<file path="config.mk">
export PLATFORM = ihp-sg13g2
export DESIGN_NAME = button_conditioner
export DESIGN_NICKNAME = d
export VERILOG_FILES = /design/src/rtl/button_conditioner.sv
export SDC_FILE = /design/constraint.sdc
export NUM_CORES = 1
export LEC_CHECK = 0
export BUFFER_PORTS_ARGS = -buffer_cell sg13g2_buf_2
export CAP_MARGIN = 20
export CORE_MARGIN = 20
export CORE_UTILIZATION = 50
export DETAILED_ROUTE_END_ITERATION = 8
export PLACE_DENSITY = 0.68
export SYNTH_ARGS = -nofsm -noshare
export SYNTH_HDL_FRONTEND = slang
export SYNTH_SLANG_ARGS = --single-unit
</file>
<file path="constraint.sdc">
create_clock -name i_clk -period 2.48 [get_ports i_clk]
set_clock_uncertainty 0.05 [all_clocks]
set_input_delay 0.372 -clock i_clk [delete_from_list [all_inputs] [get_ports i_clk]]
set_output_delay 0.372 -clock i_clk [all_outputs]
set_load 0.005 [all_outputs]
</file>
<file path="src/rtl/button_conditioner.sv">
// rtl/button_conditioner.sv - pushbutton synchronizer, debouncer and auto-repeat pulse generator
// Three channels {clr, decr, incr}; incr/decr auto-repeat, simultaneous incr+decr becomes a clear.
module button_conditioner #(
  parameter int DEB_CYCLES = 1000000,
  parameter int RPT_DELAY  = 50000000,
  parameter int RPT_PERIOD = 10000000
) (
  input  logic       i_clk,
  input  logic       i_rst_n,
  input  logic       i_btn_incr,
  input  logic       i_btn_decr,
  input  logic       i_btn_clr,
  output logic       o_incr,
  output logic       o_decr,
  output logic       o_clr,
  output logic [2:0] o_held
);

  localparam int DW      = (DEB_CYCLES > 1) ? $clog2(DEB_CYCLES) : 1;
  localparam int RPT_MAX = (RPT_DELAY > RPT_PERIOD) ? RPT_DELAY : RPT_PERIOD;
  localparam int TW      = (RPT_MAX > 1) ? $clog2(RPT_MAX) : 1;

  localparam logic [DW-1:0] DEB_LAST    = DW'(DEB_CYCLES - 1);
  localparam logic [TW-1:0] DELAY_LAST  = TW'(RPT_DELAY - 1);
  localparam logic [TW-1:0] PERIOD_LAST = TW'(RPT_PERIOD - 1);

  typedef enum logic [1:0] {
    ST_IDLE   = 2'd0,
    ST_DELAY  = 2'd1,
    ST_REPEAT = 2'd2
  } rpt_state_t;

  logic [2:0]          btn_raw;
  logic [2:0]          sync_q1;
  logic [2:0]          sync_q2;
  logic [2:0]          held_q;
  logic [2:0]          held_d;
  logic [2:0][DW-1:0]  deb_cnt_q;
  logic [2:0][DW-1:0]  deb_cnt_d;
  logic [2:0]          rise;
  logic                cont_q;
  logic                cont_d;

  rpt_state_t [1:0]    state_q;
  rpt_state_t [1:0]    state_d;
  logic [1:0][TW-1:0]  tmr_q;
  logic [1:0][TW-1:0]  tmr_d;
  logic [1:0]          pulse_d;
  logic                clr_d;

  assign btn_raw = {i_btn_clr, i_btn_decr, i_btn_incr};

  always_ff @(posedge i_clk or negedge i_rst_n) begin
    if (!i_rst_n) begin
      sync_q1   <= '0;
      sync_q2   <= '0;
      held_q    <= '0;
      deb_cnt_q <= '0;
    end else begin
      sync_q1   <= btn_raw;
      sync_q2   <= sync_q1;
      held_q    <= held_d;
      deb_cnt_q <= deb_cnt_d;
    end
  end

  // Counter only runs while the synchronized level disagrees with the debounced one.
  always_comb begin
    held_d    = held_q;
    deb_cnt_d = deb_cnt_q;
    for (int i = 0; i < 3; i++) begin
      if (sync_q2[i] == held_q[i]) begin
        deb_cnt_d[i] = '0;
      end else if (deb_cnt_q[i] == DEB_LAST) begin
        held_d[i]    = ~held_q[i];
        deb_cnt_d[i] = '0;
      end else begin
        deb_cnt_d[i] = deb_cnt_q[i] + DW'(1);
      end
    end
  end

  // Decisions use the next debounced level so pulses line up with o_held changing.
  assign rise   = held_d & ~held_q;
  assign cont_q = held_q[0] & held_q[1];
  assign cont_d = held_d[0] & held_d[1];

  always_ff @(posedge i_clk or negedge i_rst_n) begin
    if (!i_rst_n) begin
      for (int i = 0; i < 2; i++) begin
        state_q[i] <= ST_IDLE;
      end
      tmr_q <= '0;
    end else begin
      state_q <= state_d;
      tmr_q   <= tmr_d;
    end
  end

  always_comb begin
    state_d = state_q;
    tmr_d   = tmr_q;
    for (int i = 0; i < 2; i++) begin
      if (cont_d) begin
        state_d[i] = ST_IDLE;
        tmr_d[i]   = '0;
      end else begin
        case (state_q[i])
          ST_IDLE: begin
            if (rise[i]) begin
              state_d[i] = ST_DELAY;
              tmr_d[i]   = '0;
            end
          end
          ST_DELAY: begin
            if (!held_d[i]) begin
              state_d[i] = ST_IDLE;
              tmr_d[i]   = '0;
            end else if (tmr_q[i] == DELAY_LAST) begin
              state_d[i] = ST_REPEAT;
              tmr_d[i]   = '0;
            end else begin
              tmr_d[i] = tmr_q[i] + TW'(1);
            end
          end
          ST_REPEAT: begin
            if (!held_d[i]) begin
              state_d[i] = ST_IDLE;
              tmr_d[i]   = '0;
            end else if (tmr_q[i] == PERIOD_LAST) begin
              tmr_d[i] = '0;
            end else begin
              tmr_d[i] = tmr_q[i] + TW'(1);
            end
          end
          default: begin
            state_d[i] = ST_IDLE;
            tmr_d[i]   = '0;
          end
        endcase
      end
    end
  end

  always_comb begin
    pulse_d = '0;
    for (int i = 0; i < 2; i++) begin
      if (!cont_d) begin
        case (state_q[i])
          ST_IDLE:   pulse_d[i] = rise[i];
          ST_DELAY:  pulse_d[i] = held_d[i] && (tmr_q[i] == DELAY_LAST);
          ST_REPEAT: pulse_d[i] = held_d[i] && (tmr_q[i] == PERIOD_LAST);
          default:   pulse_d[i] = 1'b0;
        endcase
      end
    end
    clr_d = rise[2] | (cont_d & ~cont_q);
  end

  always_ff @(posedge i_clk or negedge i_rst_n) begin
    if (!i_rst_n) begin
      o_incr <= 1'b0;
      o_decr <= 1'b0;
      o_clr  <= 1'b0;
    end else begin
      o_incr <= pulse_d[0];
      o_decr <= pulse_d[1];
      o_clr  <= clr_d;
    end
  end

  assign o_held = held_q;

endmodule

</file>
# After elaboration in Yosys (flattened, before gate mapping)
# Cells that the tools add are included.
# word_totals
output_inout_bits	6
ff_bits	128
wordCells	98
input_bits	5
# classes
n_bitwise	10
reduce_logical	8
eq_ne	20
n_addsub	5
mux	42
# ops
op	n
$mux W26	12
$pmux W26 S3	2
$mux W20	6
$add A20 B1 Y20 const B	3
$eq A20 B20 Y1 const B	3
$add A26 B1 Y26 const B	2
$eq A26 B24 Y1 const B	2
$eq A26 B26 Y1 const B	2
$mux W2	10
$ne A3 B3 Y1 const B	4
$pmux W2 S3	2
$mux W1	8
$ne A4 B4 Y1 const B	2
$pmux W1 S3	2
$reduce_and A3 Y1	2
$eq A2 B1 Y1 const B	2
$eq A2 B2 Y1 const B	2
$logic_and A1 B1 Y1	4
$logic_not A2 Y1	2
$not A1 Y1	4
$and A1 B1 Y1	3
$and A3 B3 Y3	1
$eq A1 B1 Y1	3
$not A3 Y3	1
$or A1 B1 Y1	1

# Logic depth before layout (Yosys ltp)
# Gate-level depths: netlist of run 1.
# logic_depth
word_depth	7
ltp_mapped	13
mapped_depth_nobuf	8

# Worst setup path after synthesis of run 1
# Ideal clock, no wire load.
# synth_timing
path_kind	reg2reg
startpoint	register deb_cnt_q[21] (netlist bit)
endpoint	register tmr_q[19] (netlist bit)
period_less_slack_ns	1.537
path_stages_with_launch	13
required_ns	2.313
t_arrival_ns	1.370
setup_slack_ns	0.943
path_buffers	4
setup_ns	0.117
cell_sequence	dfrbpq_1 > and4_1 > buf_2 > and2_1 > buf_2 > nand3_1 > buf_4 > a21oi_2 > inv_1 > or3_1 > buf_2 > nor4_1 > a21o_1
# synth_via
elab_chain_len	5
elab_cells_between_ends	6
classes_between	eq/ne: 2; mux: 3; bitwise: 1
# synth_rtl
item	line_no	text
start, declared	38	logic [2:0][DW-1:0] deb_cnt_q;
start signal, assigned	63	deb_cnt_q <= deb_cnt_d;
$eq A20 B20 Y1 (*)	74	end else if (deb_cnt_q[i] == DEB_LAST) begin
$mux W1 (*)	74	
$mux W1 (*)	72	if (sync_q2[i] == held_q[i]) begin
$and A1 B1 Y1 (*)	86	assign cont_d = held_d[0] & held_d[1];
$ne A3 B3 Y1 (no line) or $mux W26 (tied branches)	--	
end signal, assigned	96	tmr_q <= tmr_d;
end, declared	46	logic [1:0][TW-1:0] tmr_q;
# Every way passes the cells marked *; elsewhere a longest branch is shown, timed or not.
# A chain may end at the register's enable or synchronous reset.

# Worst setup path in the final report of run 1
# layout_timing
startpoint	register deb_cnt_q[0] (netlist bit)
endpoint	register tmr_q[42] (netlist bit)
# layout_via
elab_chain_len	5
elab_cells_between_ends	6
classes_between	eq/ne: 2; mux: 3; bitwise: 1
# layout_rtl
item	line_no	text
$eq A20 B20 Y1 (*)	74	
$mux W1 (*)	74	
$mux W1 (*)	72	
net held_d[0]	37	logic [2:0] held_d;
$and A1 B1 Y1 (*)	86	
$ne A3 B3 Y1 (no line) or $mux W26 (tied branches)	--	
# The timed path passes the listed nets; every way through them passes the cells marked *.

==> flow_summary.json, run 1 <==
{
  "finalSetupViolCount": 0,
  "clock_latency_ns": 0.36,
  "vias": 5350,
  "area.growth.synth_to_final_pct": 11.9,
  "io_buffers": 10,
  "worstSetupStartpoint": "deb_cnt_q[0]$_DFF_PN0_",
  "ioPinCount": 11,
  "yosys_warnings": 1,
  "setup_tns_ns": 0,
  "antenna_found_initial": 0,
  "cts_buffers": 49,
  "tightest_slew_ns": 0.501,
  "cts_root_buffer": "buf_8",
  "drtAntennaViolNets": 0,
  "cp.required_ns": 2.67,
  "layout_min_cycle_time_ns": 2.07,
  "n_tap_cell": 0,
  "yosysTopAreaCell": "dfrbpq_1",
  "crit_path_end_kind": "flip-flop",
  "drt_wl_total_um": 19400,
  "p_leak_nw": 736,
  "drt-initial-drc-count": 312,
  "htreeDepth": 5,
  "hold_viol_final": 0,
  "clk_pin_slew_worst_paths_ns": 0.02,
  "synth-seq-cells": 128,
  "vias_per_cell": 6.52,
  "period_share_pct": 83.4,
  "cts_tree": "done",
  "drv_slew": 0,
  "synth.cell_area_um2": 12600,
  "die_x_um": 199,
  "start_kind": "flip-flop",
  "cts_hold_buf": 0,
  "grt_usage_pct": 6.97,
  "drive_gt1_share_pct": 9.63,
  "gp_congestion": 0.473,
  "place_ws_ns": 0.416,
  "p_seq_share_pct": 51.0,
  "die_area_um2": 39400,
  "synth_cells": 755,
  "grt_first_pass_wirelength_um": 32900,
  "ys_seq_area_share_pct": 49.9,
  "crit_type": "flip-flop to flip-flop",
  "rsz0062_at_grt": "false",
  "grt_pass1_vias": 5479,
  "placed_area_um2": 12600,
  "fin_nets": 827,
  "drc": 0,
  "hold_path.class": "input port to flip-flop",
  "worstPathArrival_ns": 2.26,
  "routedWlPerCell_um": 23.6,
  "cts_sinks": 128,
  "ir_worst_vdd_mv": 17.6,
  "violations": "max-fanout violations",
  "core-area_um2": 24500,
  "synth.top_cell.area_share_pct": 49.9,
  "cp_common_cell": "and4_1",
  "switching_share_pct": 14.5,
  "cpPeakStageDelay_ns": 0.44,
  "crit_family": "simple AND/OR/NAND/NOR gates",
  "hp-start": "i_btn_incr",
  "synthFlopType": "dfrbpq_1",
  "intPower_mw": 4.73,
  "clock_power_share_pct": 48.0,
  "fmax_mhz": 484,
  "crit_buf_inv": 3,
  "fin_ws_ns": 0.412,
  "maxCapViolations": 0,
  "final_cell_mix": "dfrbpq_1, nor2_1, xnor2_1",
  "ys_top_cells_by_area": "dfrbpq_1, xnor2_1, nor2_1",
  "avgSynthCellArea_um2": 16.7,
  "outcome": "complete, but fails checks",
  "dpl.hpwl_um": 14200,
  "reg2reg_from": "deb_cnt_q[0]$_DFF_PN0_",
  "cts_resized": 0,
  "grt_max_degree": 17,
  "grt-ovfl-total": 0,
  "synthDistinctLibCells": 35,
  "drv_fanout": 1,
  "slowest_stage": "a221oi_1",
  "firstDrtPassIters": 4,
  "power_frac_comb_pct": 1.0,
  "initial_utilization_pct": 51.2,
  "syn_nets": 760,
  "p_per_area_nw_per_um2": 393,
  "crit_fanout": 8,
  "row_count": 41,
  "diodes": 0,
  "netSwitchingPower_uw": 800,
  "die_y_um": 199,
  "relSlewSlack_pct": 80.0,
  "clk_path_buf_depth": 3,
  "fill_cells": 1290,
  "layout_commonest_cell": "dfrbpq_1",
  "path_cells": "and4_1 -> and2_1 -> and4_1 -> a21oi_2 -> inv_4 -> buf_1 -> nor2_1 -> a221oi_1 -> buf_2 -> a21oi_1",
  "fin_area_um2": 14100,
  "cts_setup_buffers": 0
}
==> cell families (layout without fill, tap and decap cells) <==
logic type	count (synthesis)	after routing	share of synthesized area, %
compound gates	51	51	4.40
mux	2	2	0.289
xor+xnor	98	98	11.3
buf+inv	81	146	5.42
simple gates	395	395	28.7
flops	128	128	49.9
==> cells in the mapped netlist, types with 2 or more instances <==
library cell	n
or3_1	7
nor3_2	3
dfrbpq_1	128
nor3_1	38
buf_4	10
nand3b_1	5
nor4_1	34
buf_8	3
a221oi_1	7
nor2b_1	2
buf_2	15
nor4_2	7
inv_1	32
a21o_1	7
and3_1	7
o21ai_1	15
nor2_2	2
xor2_1	26
a21oi_2	4
xnor2_1	72
nor2_1	119
nand3_1	36
mux2_1	2
nand2_1	57
and4_1	10
a22oi_1	3
a21oi_1	15
nand4_1	24
buf_1	19
nand2b_1	12
or2_1	10
and2_1	21
==> per-layer routing <==
metal	up-vias	GRT usage, %	routed length, um
Metal5	-	0	0
Metal4	0	0.159	509
Metal3	100	10.4	8020
Metal2	2459	18.2	10800
Metal1	2791	-	-
==> worst register-to-register path, delay by kind of cell (launching register included) <==
family                 cells  stage delay (ns)
buffers and inverters      3             0.40
AOI/OAI and AO/OA          3             0.59
and+or+nand+nor            4             0.68
DFF                        1             0.22
==> through the flow <==
stage,power (mW),instances,util [%],hold slack (ns)
after floorplan,2.86,755,-,0.134
after global placement,2.90,771,51.2,0.135
after detailed placement,2.90,771,51.2,0.139
after CTS,5.57,820,57.3,0.0241
after global routing,5.69,820,57.3,0.0114
final,5.54,820,57.3,0.0446
==> path summary, 6_finish.rpt <==
check	endpoint	depth (start not counted)	slack, ns
worst min-delay path	sync_q1[0]$_DFF_PN0_	1	0.04
worst max-delay path	tmr_q[42]$_DFFE_PN0P_	10	0.41
min in group asynchronous	tmr_q[5]$_DFFE_PN0P_	2	0.32
worst max register to register	tmr_q[42]$_DFFE_PN0P_	10	0.41
worst min register to register	sync_q2[1]$_DFF_PN0_	0	0.14
max in group asynchronous	deb_cnt_q[8]$_DFF_PN0_	4	1.45
==> power by group through the flow <==
stage / Clock (mW) / Combinational [mW] / Sequential (mW)
3_3_place_gp: 0 / 0.0571 / 2.84
2_1_floorplan: 0 / 0.0172 / 2.84
5_1_grt: 2.80 / 0.0647 / 2.82
6_report: 2.66 / 0.0572 / 2.82
3_5_place_dp: 0 / 0.0583 / 2.84
4_1_cts: 2.69 / 0.0587 / 2.82
==> sequential cells by signal (all words and copies together) (netlist names) <==
signal / count
o_held: 3
deb_cnt_q: 60
o_clr: 1
sync_q2: 3
tmr_q: 52
sync_q1: 3
o_decr: 1
state_q: 4
o_incr: 1
==> area by class of cell <==
cell class / count / area (um^2) / share of cell area, %
clock buffer: 49 / 1500 / 10.7
inverter: 34 / 192 / 1.37
multi-input combinational: 546 / 5620 / 40.0
sequential: 128 / 6270 / 44.6
timing repair buffer: 63 / 479 / 3.40
Power figures use the tool's default switching activity.
==> run 2, diff against run 1 <==
--- a/config.mk
+++ b/config.mk
@@ -10,7 +10,7 @@
 export CORE_MARGIN = 20
 export CORE_UTILIZATION = 50
 export DETAILED_ROUTE_END_ITERATION = 8
-export PLACE_DENSITY = 0.68
+export PLACE_DENSITY = 0.71
 export SYNTH_ARGS = -nofsm -noshare
 export SYNTH_HDL_FRONTEND = slang
 export SYNTH_SLANG_ARGS = --single-unit
==> constraint.sdc (replaced) <==
create_clock -name i_clk -period 1.8 [get_ports i_clk]
set_clock_uncertainty 0.05 [all_clocks]
set_input_delay 0.27 -clock i_clk [delete_from_list [all_inputs] [get_ports i_clk]]
set_output_delay 0.27 -clock i_clk [all_outputs]
set_load 0.005 [all_outputs]
==> flow_summary.json, run 2 (synthesis results as in run 1) <==
{
  "place_ws_ns": -0.0391,
  "firstDrtPassIters": 4,
  "clk_path_buf_depth": 3,
  "initial_utilization_pct": 51.2,
  "path_cells": "nand4_1 -> nor4_2 -> nand3_1 -> buf_1 -> a221oi_1 -> buf_2 -> buf_2 -> buf_1 -> nor4_2 -> xnor2_1 -> nor2_1",
  "drive_gt1_share_pct": 14.1,
  "cts_root_buffer": "buf_8",
  "violations": "max-fanout violations",
  "cts_sinks": 128,
  "fmax_mhz": 562,
  "grt_first_pass_wirelength_um": 33800,
  "gp_congestion": 0.463,
  "drt-initial-drc-count": 318,
  "io_buffers": 10,
  "cts_tree": "done",
  "slowest_stage": "dfrbpq_2",
  "fin_ws_ns": 0.0197,
  "final_cell_mix": "dfrbpq_1, nor2_1, buf_1",
  "p_leak_nw": 706,
  "relSlewSlack_pct": 87.1,
  "row_count": 41,
  "p_per_area_nw_per_um2": 518,
  "tightest_slew_ns": 0.323,
  "cp.required_ns": 1.99,
  "register_area_um2": 6280,
  "cpPeakStageDelay_ns": 0.19,
  "netSwitchingPower_mw": 1.10,
  "worstPathArrival_ns": 1.97,
  "grt_pass1_vias": 5595,
  "fill_cells": 1244,
  "layout_commonest_cell": "dfrbpq_1",
  "vias_per_cell": 6.44,
  "drt-metal2-wl_um": 11800,
  "dpl.hpwl_um": 15000,
  "fin_cells": 878,
  "drv_fanout": 1,
  "die_area_um2": 39400,
  "grt-ovfl-total": 0,
  "routedWlPerCell_um": 24.2,
  "clk_pin_slew_worst_paths_ns": 0.03,
  "die_y_um": 199,
  "drc": 0,
  "antenna_found_initial": 0,
  "drtAntennaViolNets": 0,
  "clock_power_share_pct": 47.9,
  "largest_reg_flops": 60,
  "clock_latency_ns": 0.37,
  "diodes": 0,
  "p_seq_share_pct": 51.0,
  "route.metal3.wl_um": 8420,
  "multi_input_area_um2": 5720,
  "switching_share_pct": 14.4,
  "whs_ns": 0.143,
  "ir_worst_vdd_mv": 21.5,
  "n_tap_cell": 0,
  "metal4_wirelength_um": 969,
  "htreeDepth": 5,
  "layout_min_cycle_time_ns": 1.78,
  "ioPinCount": 11,
  "drv_slew": 0,
  "finalSetupViolCount": 0,
  "cts_buffers": 49,
  "area.growth.synth_to_final_pct": 17.1,
  "outcome": "complete, but fails checks",
  "hold_path.class": "flip-flop to flip-flop",
  "top_register": "deb_cnt_q",
  "fin_nets": 885,
  "drt_wl_total_um": 21200,
  "largestRegisters": "deb_cnt_q x60, tmr_q x52, state_q x4",
  "die_x_um": 199,
  "grt_max_degree": 17,
  "maxCapViolations": 0,
  "hold_viol_final": 0,
  "start_kind": "flip-flop",
  "placedCellCount": 801,
  "intPower_mw": 6.53,
  "core-area_um2": 24500,
  "period_share_pct": 98.9,
  "crit_fanout": 8,
  "crit_type": "flip-flop to flip-flop",
  "grt_usage_pct": 7.27,
  "vias": 5656,
  "power_frac_comb_pct": 1.1,
  "crit_path_end_kind": "flip-flop"
}
-- run 2: worst paths after layout --
path	start	to	slack, ns	depth (start not counted)
max	deb_cnt_q[38]$_DFF_PN0_	tmr_q[35]$_DFFE_PN0P_	0.02	11
min	sync_q1[2]$_DFF_PN0_	sync_q2[2]$_DFF_PN0_	0.14	0
max reg2reg	deb_cnt_q[38]$_DFF_PN0_	tmr_q[35]$_DFFE_PN0P_	0.02	11
min reg2reg	sync_q1[2]$_DFF_PN0_	sync_q2[2]$_DFF_PN0_	0.14	0
max in group asynchronous	i_rst_n	tmr_q[48]$_DFFE_PN0P_	1.06	3
min in group asynchronous	i_rst_n	tmr_q[7]$_DFFE_PN0P_	0.27	2
-- run 2: power by group through the flow --
| stage | Clock, mW | Sequential, mW | Combinational, mW |
|---|---|---|---|
| 2_1_floorplan | 0 | 3.92 | 0.0236 |
| 3_3_place_gp | 0 | 3.91 | 0.0787 |
| 3_5_place_dp | 0 | 3.92 | 0.0821 |
| 4_1_cts | 3.70 | 3.89 | 0.0869 |
| 5_1_grt | 3.84 | 3.89 | 0.0977 |
| 6_report | 3.66 | 3.89 | 0.0866 |
-- run 2: worst max-delay path, delay by kind of cell, from the launching register on --
kind | cells | cell delay, ns
compound gates | 1 | 0.17
flops | 1 | 0.19
simple gates | 5 | 0.62
buf+inv | 4 | 0.53
xor+xnor | 1 | 0.10
-- run 2: area by class of cell --
type / count / share of cell area (%)
Multi-Input combinational cell: 546 / 38.8
Inverter: 34 / 1.32
Clock buffer: 49 / 10.2
Sequential cell: 128 / 42.6
Timing Repair Buffer: 121 / 7.04
-- run 2: routing by layer --
| metal | vias to the layer above | share of wire (%) | GRT usage (%) |
|---|---|---|---|
| Metal1 | 2908 | - | - |
| Metal2 | 2589 | 56 | 19.6 |
| Metal3 | 157 | 40 | 10.4 |
| Metal4 | 2 | 4.6 | 0.193 |
| Metal5 | - | 0.0047 | 0 |
-- run 2: timing repair --
| action | in CTS | in global routing |
|---|---|---|
| gates resized for setup | 2 | 26 |
| hold endpoints to repair | 3 | 0 |
| setup buffers | 6 | 20 |
| endpoints found under the setup margin | 37 | 53 |
| hold buffers | 3 | 0 |
| pin swaps | 4 | 16 |
-- run 2: metrics by stage --
stage          instance area (um^2)  power [mW]  utilization [%]  setup TNS [ns]
2_1_floorplan                 12600        3.94                -               0
3_3_place_gp                  12900        3.99             52.4               0
3_5_place_dp                  12900        4.00             52.4          -0.374
4_1_cts                       14500        7.68             58.9               0
5_1_grt                       14700        7.83             60.0          -0.767
6_report                      14700        7.63             60.0               0
==> run 3, diff against run 2 <==
--- a/config.mk
+++ b/config.mk
@@ -5,12 +5,13 @@
 export SDC_FILE = /design/constraint.sdc
 export NUM_CORES = 1
 export LEC_CHECK = 0
-export BUFFER_PORTS_ARGS = -buffer_cell sg13g2_buf_2
 export CAP_MARGIN = 20
 export CORE_MARGIN = 20
 export CORE_UTILIZATION = 50
 export DETAILED_ROUTE_END_ITERATION = 8
-export PLACE_DENSITY = 0.71
+export DONT_BUFFER_PORTS = 1
+export GPL_TIMING_DRIVEN = 0
+export PLACE_DENSITY = 0.7
 export SYNTH_ARGS = -nofsm -noshare
 export SYNTH_HDL_FRONTEND = slang
 export SYNTH_SLANG_ARGS = --single-unit
==> flow_summary.json, run 3 (synthesis results as in run 1) <==
{
  "vias_per_cell": 6.60,
  "drtAntennaViolNets": 0,
  "drv_fanout": 1,
  "grt-ovfl-total": 0,
  "antenna_found_initial": 0,
  "vias": 5680,
  "largestRegisters": "deb_cnt_q x60, tmr_q x52, state_q x4",
  "place_ws_ns": -0.494,
  "violations": "negative hold slack, max-fanout violations, negative setup slack",
  "routedWlPerCell_um": 25.2,
  "netSwitchingPower_mw": 1.09,
  "finalSetupViolCount": 6,
  "die_y_um": 199,
  "start_kind": "flip-flop",
  "cts_buffers": 49,
  "grt_first_pass_wirelength_um": 34200,
  "drt_wl_total_um": 21600,
  "drv_slew": 0,
  "cts_root_buffer": "buf_8",
  "initial_utilization_pct": 51.2,
  "fin_nets": 867,
  "cts_tree": "done",
  "grt_max_degree": 129,
  "die_area_um2": 39400,
  "crit_fanout": 8,
  "core-area_um2": 24500,
  "maxCapViolations": 0,
  "p_seq_share_pct": 51.1,
  "clk_path_buf_depth": 3,
  "cts_sinks": 128,
  "diodes": 0,
  "outcome": "complete, but fails checks",
  "layout_min_cycle_time_ns": 1.86,
  "fin_area_um2": 15100,
  "crit_path_end_kind": "flip-flop",
  "largest_reg_flops": 60,
  "whs_ns": -0.0224,
  "ioPinCount": 11,
  "io_buffers": 0,
  "grt_pass1_vias": 5538,
  "p_leak_nw": 707,
  "row_count": 41,
  "n_tap_cell": 0,
  "htreeDepth": 5,
  "drc": 0,
  "placed_area_um2": 12700,
  "tightest_slew_ns": 0.310,
  "final_cell_mix": "dfrbpq_1, nor2_1, xnor2_1",
  "fin_ws_ns": -0.0630,
  "clock_power_share_pct": 48.4,
  "switching_share_pct": 14.3,
  "area.growth.synth_to_final_pct": 19.7,
  "layout_commonest_cell": "dfrbpq_1",
  "gp_congestion": 0.464,
  "firstDrtPassIters": 4,
  "intPower_mw": 6.52,
  "crit_type": "flip-flop to flip-flop",
  "rsz0062_at_grt": "true",
  "placedCellCount": 776,
  "p_per_area_nw_per_um2": 506,
  "cp.required_ns": 2.00,
  "grt_usage_pct": 7.25,
  "period_share_pct": 104,
  "drive_gt1_share_pct": 16.5,
  "clock_latency_ns": 0.36,
  "fin_cells": 860,
  "total_power_mw": 7.61,
  "die_x_um": 199,
  "hold_viol_final": 22,
  "dpl.hpwl_um": 13700,
  "power_frac_comb_pct": 0.5,
  "top_register": "deb_cnt_q",
  "relSlewSlack_pct": 87.6,
  "fmax_mhz": 537,
  "hold_path.class": "input port to asynchronous set/reset pin",
  "clk_pin_slew_worst_paths_ns": 0.02,
  "worstPathArrival_ns": 2.06,
  "drt-initial-drc-count": 349,
  "ir_worst_vdd_mv": 7.81
}
==> run 3: changes by cell type in the layout (fill, tap and decap cells not counted), sizes merged <==
| cell | before | now |
|---|---|---|
| buf | 167 | 149 |
==> run 3: power by group through the flow <==
stage	Sequential, mW	Combinational (mW)	Clock, mW
after global placement	3.91	0.0295	0
after global routing	3.89	0.0417	3.86
after floorplan	3.92	0.0236	0
after detailed placement	3.92	0.0328	0
after CTS	3.89	0.0370	3.71
final	3.89	0.0365	3.68
==> run 3: per-stage QoR <==
step,util (%),TNS [ns],hold slack [ns]
finish,61.3,-0.293,-0.0224
global route,61.3,-2.52,0.0273
CTS,59.1,0,0.0467
detailed placement,51.9,-14.40,0.136
global placement,51.2,0,0.136
floorplan,-,0,0.134
==> run 3: what timing repair did <==
| item | in CTS | in global routing |
|---|---|---|
| setup endpoints to repair | 55 | 53 |
| gates cloned | 0 | 0 |
| hold buffers | 3 | 0 |
| hold endpoints to repair | 3 | 0 |
| pin swaps | 11 | 29 |
| setup buffers | 17 | 23 |
| resized for setup | 38 | 49 |
==> run 3: critical path, stage by stage, from the launching register on <==
cell and delay (ns):
dfrbpq_1 0.17, buf_2 0.07, buf_1 0.15, nand2_1 0.08, nor4_1 0.18, nand4_1 0.30
a22oi_1 0.19, or3_1 0.13, buf_2 0.09, buf_2 0.13, o21ai_1 0.08, a21o_1 0.13
==> run 3: path summary, 6_finish.rpt <==
check | startpoint | endpoint | slack (ns) | depth (start not counted)
setup / recovery | tmr_q[9]$_DFFE_PN0P_ | tmr_q[7]$_DFFE_PN0P_ | -0.06 | 11
hold / removal | i_rst_n | deb_cnt_q[59]$_DFF_PN0_ | -0.02 | 0
setup reg to reg | tmr_q[9]$_DFFE_PN0P_ | tmr_q[7]$_DFFE_PN0P_ | -0.06 | 11
hold reg to reg | sync_q1[2]$_DFF_PN0_ | sync_q2[2]$_DFF_PN0_ | 0.14 | 0
max in group asynchronous | i_rst_n | o_decr$_DFF_PN0_ | 1.56 | 0
min in group i_clk | sync_q1[2]$_DFF_PN0_ | sync_q2[2]$_DFF_PN0_ | 0.14 | 0
==> run 3: area by class of cell <==
class	count	area, um^2
Inverter	34	194
Buffer	43	548
Multi-Input combinational cell	546	5750
Timing Repair Buffer	60	775
Clock buffer	49	1500
Sequential cell	128	6290
Fill cell	1182	9490
==> run 3: layer usage <==
| metal | up-vias | routed length (um) | global-route usage [%] |
|---|---|---|---|
| Metal5 | - | 15 | 0 |
| Metal4 | 2 | 797 | 0 |
| Metal3 | 158 | 8930 | 10.8 |
| Metal2 | 2645 | 11900 | 19.2 |
| Metal1 | 2875 | - | - |
